===== src/rtl/tt_um_serial_sub.sv =====
// Bit-serial A - B - Bin, LSB first, one full-subtractor cell per clock.
// Define SERSUB_SIGNED_OVF_EN to add signed overflow on uio_out[4].
module tt_um_serial_sub #(
   parameter int WIDTH = 8
) (
   input  logic       clk,
   input  logic       rst_n,
   input  logic       ena,
   input  logic [7:0] ui_in,
   input  logic [7:0] uio_in,
   output logic [7:0] uo_out,
   output logic [7:0] uio_out,
   output logic [7:0] uio_oe
);
   localparam int CW = $clog2(WIDTH) + 1;

   typedef enum logic [1:0] {IDLE, RUN, DONE} state_t;

   state_t           state_q, state_d;
   logic [WIDTH-1:0] a_q, a_d, b_q, b_d;
   logic [WIDTH-1:0] a_sh_q, a_sh_d, b_sh_q, b_sh_d;
   logic [WIDTH-1:0] diff_q, diff_d, diff_nxt;
   logic [CW-1:0]    cnt_q, cnt_d;
   logic             borrow_q, borrow_d, brw_nxt, d_bit;
   logic [7:0]       res_q, res_d;
   logic             bout_q, bout_d;
   logic             ld_a, ld_b, start, bin;
   logic             busy, done, ovf;
`ifdef SERSUB_SIGNED_OVF_EN
   logic             ovf_q, ovf_d, amsb_q, amsb_d, bmsb_q, bmsb_d;
`endif

   logic unused_ok;
   assign unused_ok = &{1'b0, ena, uio_in[7:4], ui_in};

   assign ld_a  = uio_in[0];
   assign ld_b  = uio_in[1];
   assign start = uio_in[2];
   assign bin   = uio_in[3];

   assign d_bit    = a_sh_q[0] ^ b_sh_q[0] ^ borrow_q;
   assign brw_nxt  = (~a_sh_q[0] & b_sh_q[0])
                   | (~(a_sh_q[0] ^ b_sh_q[0]) & borrow_q);
   assign diff_nxt = {d_bit, diff_q[WIDTH-1:1]};

   always_comb begin
      state_d  = state_q;
      a_d      = a_q;
      b_d      = b_q;
      a_sh_d   = a_sh_q;
      b_sh_d   = b_sh_q;
      diff_d   = diff_q;
      cnt_d    = cnt_q;
      borrow_d = borrow_q;
      res_d    = res_q;
      bout_d   = bout_q;
`ifdef SERSUB_SIGNED_OVF_EN
      ovf_d    = ovf_q;
      amsb_d   = amsb_q;
      bmsb_d   = bmsb_q;
`endif
      unique case (state_q)
         RUN: begin
            a_sh_d   = a_sh_q >> 1;
            b_sh_d   = b_sh_q >> 1;
            diff_d   = diff_nxt;
            borrow_d = brw_nxt;
            cnt_d    = cnt_q + CW'(1);
            if (cnt_q == CW'(WIDTH - 1)) begin
               res_d   = 8'(diff_nxt);
               bout_d  = brw_nxt;
               state_d = DONE;
`ifdef SERSUB_SIGNED_OVF_EN
               ovf_d   = (amsb_q != bmsb_q) && (d_bit != amsb_q);
`endif
            end
         end
         default: begin
            // loads land before start so a same-edge load feeds the shifters
            if (ld_a) a_d = ui_in[WIDTH-1:0];
            if (ld_b) b_d = ui_in[WIDTH-1:0];
            if (start) begin
               a_sh_d   = a_d;
               b_sh_d   = b_d;
               diff_d   = '0;
               borrow_d = bin;
               cnt_d    = '0;
               state_d  = RUN;
`ifdef SERSUB_SIGNED_OVF_EN
               ovf_d    = 1'b0;
               amsb_d   = a_d[WIDTH-1];
               bmsb_d   = b_d[WIDTH-1];
`endif
            end
         end
      endcase
   end

   always_ff @(posedge clk) begin
      if (!rst_n) begin
         state_q  <= IDLE;
         a_q      <= '0;
         b_q      <= '0;
         a_sh_q   <= '0;
         b_sh_q   <= '0;
         diff_q   <= '0;
         cnt_q    <= '0;
         borrow_q <= 1'b0;
         res_q    <= '0;
         bout_q   <= 1'b0;
`ifdef SERSUB_SIGNED_OVF_EN
         ovf_q    <= 1'b0;
         amsb_q   <= 1'b0;
         bmsb_q   <= 1'b0;
`endif
      end else begin
         state_q  <= state_d;
         a_q      <= a_d;
         b_q      <= b_d;
         a_sh_q   <= a_sh_d;
         b_sh_q   <= b_sh_d;
         diff_q   <= diff_d;
         cnt_q    <= cnt_d;
         borrow_q <= borrow_d;
         res_q    <= res_d;
         bout_q   <= bout_d;
`ifdef SERSUB_SIGNED_OVF_EN
         ovf_q    <= ovf_d;
         amsb_q   <= amsb_d;
         bmsb_q   <= bmsb_d;
`endif
      end
   end

   assign busy = (state_q == RUN);
   assign done = (state_q == DONE);

`ifdef SERSUB_SIGNED_OVF_EN
   assign ovf    = ovf_q;
   assign uio_oe = 8'hF0;
`else
   assign ovf    = 1'b0;
   assign uio_oe = 8'hE0;
`endif

   assign uo_out  = res_q;
   assign uio_out = {busy, done, bout_q, ovf, 4'b0000};
endmodule


===== config.mk =====
export PLATFORM = asap7
export DESIGN_NAME = tt_um_serial_sub
export DESIGN_NICKNAME = d
export VERILOG_FILES = /design/src/rtl/tt_um_serial_sub.sv
export SDC_FILE = /design/constraint.sdc
export NUM_CORES = 1
export LEC_CHECK = 0
export BUFFER_PORTS_ARGS = -buffer_cell BUFx4_ASAP7_75t_R
export CAP_MARGIN = 30
export CORE_MARGIN = 0.5
export CORE_UTILIZATION = 57
export CORNER = BC
export CTS_CLUSTER_DIAMETER = 20
export DETAILED_ROUTE_END_ITERATION = 10
export PLACE_DENSITY = 0.89
export REMOVE_ABC_BUFFERS = 1
export SLEW_MARGIN = 20
export SYNTH_ARGS = -nofsm -noshare
export SYNTH_HDL_FRONTEND = slang
export SYNTH_SLANG_ARGS = --single-unit

===== constraint.sdc =====
# times in ps, capacitances in fF
create_clock -name clk -period 200 [get_ports clk]
set_clock_uncertainty 5 [all_clocks]
set_input_delay 40 -clock clk [delete_from_list [all_inputs] [get_ports clk]]
set_output_delay 40 -clock clk [all_outputs]
set_load 2 [all_outputs]

; ---- After elaboration in Yosys (flattened, before gate mapping)
; Index checks and enable logic that the tools add are counted.
[totals]
mem_bits_rw = 0
wordCells = 44
romBits = 0
latchBits = 0
reg_bits = 56
inputBits = 19
mem_count = 0
output_inout_bits = 24
[op_classes]
div_mod_pow = 0
n_bitwise = 8
shift = 0
mux = 15
multipliers = 0
n_reduce_logical = 4
n_lt_le_gt_ge = 0
n_addsub = 1
n_eq_ne = 4
[ops]
columns = cell, count
row1 = $mux 8, 4
row2 = $mux 7, 4
row3 = $mux 4, 2
row4 = $mux 2, 3
row5 = $add 4x1->4 const B, 1
row6 = $eq 4x3->1 const B, 1
row7 = $reduce_and 2->1, 2
row8 = $not 1->1, 3
row9 = $and 1x1->1, 2
row10 = $eq 2x1->1 const B, 1
row11 = $eq 2x2->1 const B, 1
row12 = $mux 1, 2
row13 = $ne 2x1->1 const B, 1
row14 = $reduce_bool 2->1, 1
row15 = $reduce_or 2->1, 1
row16 = $xor 1x1->1, 2
row17 = $or 1x1->1, 1

; ---- Logic depth before layout (Yosys ltp)
[logic_depth]
depth_word = 5
depth_mapped = 7
depth_no_buf = 5

; ---- Worst setup path after synthesis
; Ideal clock, no wire load.
[synth_timing]
path_kind = flip-flop to output port
start = register state_q[0]
end = output uio_out[7]
t_arrival_ps = 141.6
stages_incl_launch_ff = 7
slack_ps = 13.4
path_buffers = 3
required_time_ps = 155.0
path_cell_list = DFFHQNx1 > INVx3 > NAND2x2 > INVx2 > BUFx3 > BUFx3 > BUFx2
[synth_via]
elab_chain_len = 1
[synth_lines]
columns = item, line
row1 = from (decl), 19  ; state_t state_q, state_d;
row2 = from (signal assigned), 117  ; state_q <= state_d;
row3 = $eq 2x1->1, 135  ; assign busy = (state_q == RUN);
row4 = to (decl), 12  ; output logic [7:0] uio_out,
; Every way passes these cells.

; ---- Final worst setup path
[layout_timing]
start = register state_q[0]
end = output uio_out[6]
[layout_via]
elab_chain_len = 1
[layout_lines]
columns = item, line
row1 = $eq 2x2->1, 136  ; assign done = (state_q == DONE);
; Every way passes these cells.

==> implementation parameters <==
Parameter                              Value

Power
  Power per cell area    20210 nW/um2
  Combinational group share of total power    0.169
  Peak supply drop    5.346 mV
  Switching Share    0.2746
  Clock network fraction of design power    0.298
  Static Leak    25.89 nW
  Sequential share of power    0.534
  Internal power consumption    0.6272 mW
  Sw Pwr    0.2375 mW

Clocking
  Root buffer cell    BUFx2
  Sink count of the clock tree    55
  Number of hold buffers added after CTS    0
  Later-pin clock latency in the skew report    45 ps
  Number of buffers created by CTS    5
  Register clock-pin slew on the reported worst setup and hold paths    41 ps
  CTS tree    done
  Count of H-tree levels built during CTS    2
  Clock Tree Buf Depth    2

Layout
  Antenna diodes    0
  Area growth from synthesis to layout    10.22%
  Fill cells    336
  Ratio of cells with drive above 1 in the final layout    0.3542
  Final Non-Filler Cells    379
  Net total in the final layout    338

Drt
  Via total after detailed routing    2550
  Via count normalized by instance count    6.728
  Antenna violation net count after detailed routing    0
  Total length of routed wires    584 um
  Initial drt markers    41
  Detailed Routing Iterations Pass 1    5
  Detail-routed net length per standard cell    1.541 um
  Drc violations    0

Worst setup path
  Type of element capturing the critical path    primary output
  Critical Path Source Type    register
  Cell depth of the worst flop-to-flop path    7
  Startpoint-to-endpoint class of the critical path    reg2out
  Register-to-register setup slack    12 ps
  R2r startpoint    state_q[0]
  Maximum fanout encountered on the critical timing path    11
  Worst reg2reg path endpoint    diff_q[4]
  Required time worst endpoint    155 ps
  CP Data Arrival Time    151 ps

STA
  Number of hold violations in the final report    0
  Post-route fraction of the period consumed by the critical path    0.9804
  Time the worst path needs with I/O delays and setup    196.1 ps
  Worst path setup slack after routing    3.913 ps
  Slew at the pin closest to its max-slew limit    88.72 ps
  Slew headroom    0.7228
  Max Clock Freq    5100 MHz
  Unrepaired setup endpoints after global routing    yes
  Number of setup violations in the final report    0
  Slew Viols, Final    0

Global routing
  Total routing resource utilization after global routing    0.08791
  Aggregate global routing overflow    0
  Via count of the first global-routing pass    2438
  Wire length of the first global-routing pass    1010 um
  Maximum number of pins on one net before global-route repair    31

Floorplan
  Vertical extent of the die    9.251 um
  Placement Rows    30
  Core outline area    66.48 um2
  Io pins    43
  Horiz. Die Dim    9.251 um
  Total die area    85.58 um2
  Starting Density    0.5838

Logic synthesis
  Number of instances in the synthesized netlist    304
  Sequential element share of the synthesized area    0.4132
  Number of warnings printed during yosys synthesis    1
  Predominant post-synthesis flop cell    DFFHQNx1
  Async set-or-reset flop fraction in the synthesized netlist    0
  Average size of a mapped cell    0.1277 um2
  Area of the mapped netlist    38.81 um2
  FF+latch count, synth    55
  Cell variety after synth    26

Placement
  Total instance count after detailed placement    367
  Final GP Congestion    0.4990
  I/O Buffers    24
  Detailed Place HPWL    395.1 um
  Worst-case setup slack after placement    19.98 ps

Outcome
  Outcome    finished clean

Worst hold path
  Min-delay worst type    in2reg
  Source of the worst hold timing path    rst_n
  Worst hold stages    2
  Destination of the worst hold path    b_sh_q[7]

Flow run
  # Max-Cap Violations    0
## timing repair
action | 4_1_cts | 5_1_grt
cloned | 1 | 0
setup buffers | 4 | 0
setup endpoints to repair | 2 | 1
pin swaps | 1 | 0
gates resized for setup | 6 | 0
## Yosys cell counts, types with 2 or more instances
master,count,area (um2)
AND2x2,2,0.1750
AND3x1,4,0.3499
AO21x1,22,1.925
AOI21x1,21,2.449
BUFx2,35,2.552
BUFx3,4,0.3499
DFFHQNx1,55,16.04
INVx1,24,1.050
INVx2,2,0.1166
NAND2x1,27,2.362
NOR2x1,21,1.837
OA211x2,55,6.415
OA21x2,4,0.4082
OAI21x1,2,0.2333
OR3x1,15,1.312
## worst max-delay path: stages, from the launching register on
cell,delay (ps)
DFFHQNx1,52
BUFx3,25
AND2x4,17
BUFx6f,11
## state kept, by name, indices dropped and copies added (netlist names)
register and flops:
a_q 8, a_sh_q 8, b_q 8, b_sh_q 8, uo_out 8, diff_q 7
cnt_q 4, state_q 2, borrow_q 1, bout_q 1
## placed cells by master (no fill, tap or decap), drive strengths merged
| cell | Yosys | routed |
|---|---|---|
| OA211 | 55 | 55 |
| DFFHQN | 55 | 55 |
| BUF | 41 | 43 |
| INV | 27 | 29 |
| NAND2 | 28 | 28 |
| AO21 | 22 | 22 |
| AOI21 | 21 | 21 |
| NOR2 | 21 | 21 |
| OR3 | 15 | 15 |
| TIELO | 1 | 10 |
| AND3 | 4 | 4 |
| OA21 | 4 | 4 |
| TIEHI | 1 | 3 |
| OAI21 | 2 | 2 |
| AND2 | 2 | 2 |
| OR4 | 1 | 1 |
| AOI211 | 1 | 1 |
| OR2 | 1 | 1 |
| AND4 | 1 | 1 |
| FA | 1 | 1 |
## area by class of cell
| type | count | area (um2) | area share |
|---|---|---|---|
| tie cells | 13 | 0.5686 | 0.01329 |
| inverters | 27 | 1.268 | 0.02965 |
| multi-input cells | 179 | 18.34 | 0.4288 |
| clock inverters | 2 | 0.2041 | 0.004772 |
| well taps | 60 | 1.750 | 0.04090 |
| repair buffers | 37 | 3.791 | 0.08862 |
| flip-flops and latches | 55 | 16.05 | 0.3753 |
| clock buffers | 6 | 0.8019 | 0.01875 |
## cell families (layout without fill, tap and decap cells)
group | count (synthesis) | in the layout | share of synthesized area
simple gates | 73 | 73 | 0.1668
other cells | 2 | 13 | 0.002254
buf+inv | 68 | 72 | 0.1134
flops | 55 | 55 | 0.4132
fa+ha+maj | 1 | 1 | 0.005259
compound gates | 105 | 105 | 0.2990
## worst max path at each step
stage                          start          to  slack, ps  cells past startpoint
after floorplan           state_q[0]    cnt_q[2]        -53                      5
after CTS                 state_q[1]  uio_out[6]       -0.7                      4
final                     state_q[0]  uio_out[6]          4                      3
after global placement      cnt_q[1]   uo_out[1]         22                      5
after global routing      state_q[0]  uio_out[6]         -1                      3
after detailed placement    cnt_q[1]   uo_out[4]         20                      5
## through the flow
| step | cell area, um2 | power, mW | hold WS [ps] | util | setup TNS, ps |
|---|---|---|---|---|---|
| detailed placement | 41.35 | 0.6181 | 38.79 | 0.6219 | 0 |
| global placement | 41.35 | 0.6158 | 38.57 | 0.6219 | 0 |
| global route | 42.78 | 0.8831 | 18.15 | 0.6434 | -1.303 |
| floorplan | 36.13 | 0.5824 | 34.46 | - | -2070 |
| CTS | 42.92 | 0.8649 | 18.69 | 0.6456 | -0.6605 |
| finish | 42.78 | 0.8647 | 20.03 | 0.6434 | 0 |
## routing by layer
metal	wire, um	global-route usage
M2	233	0.2028
M3	291	0.1750
M4	42	0.02462
M5	16	0.02613
M6	0	0
M7	0	0
## power groups by stage
stage                     combinational, mW  clock, mW  sequential, mW
after global routing                  0.152      0.268           0.463
after floorplan                       0.105          0           0.477
after detailed placement              0.142          0           0.476
final                                 0.146      0.257           0.461
after global placement                0.140          0           0.476
after CTS                             0.146      0.258           0.461
Note: power is estimated with default switching activity, not from simulation.
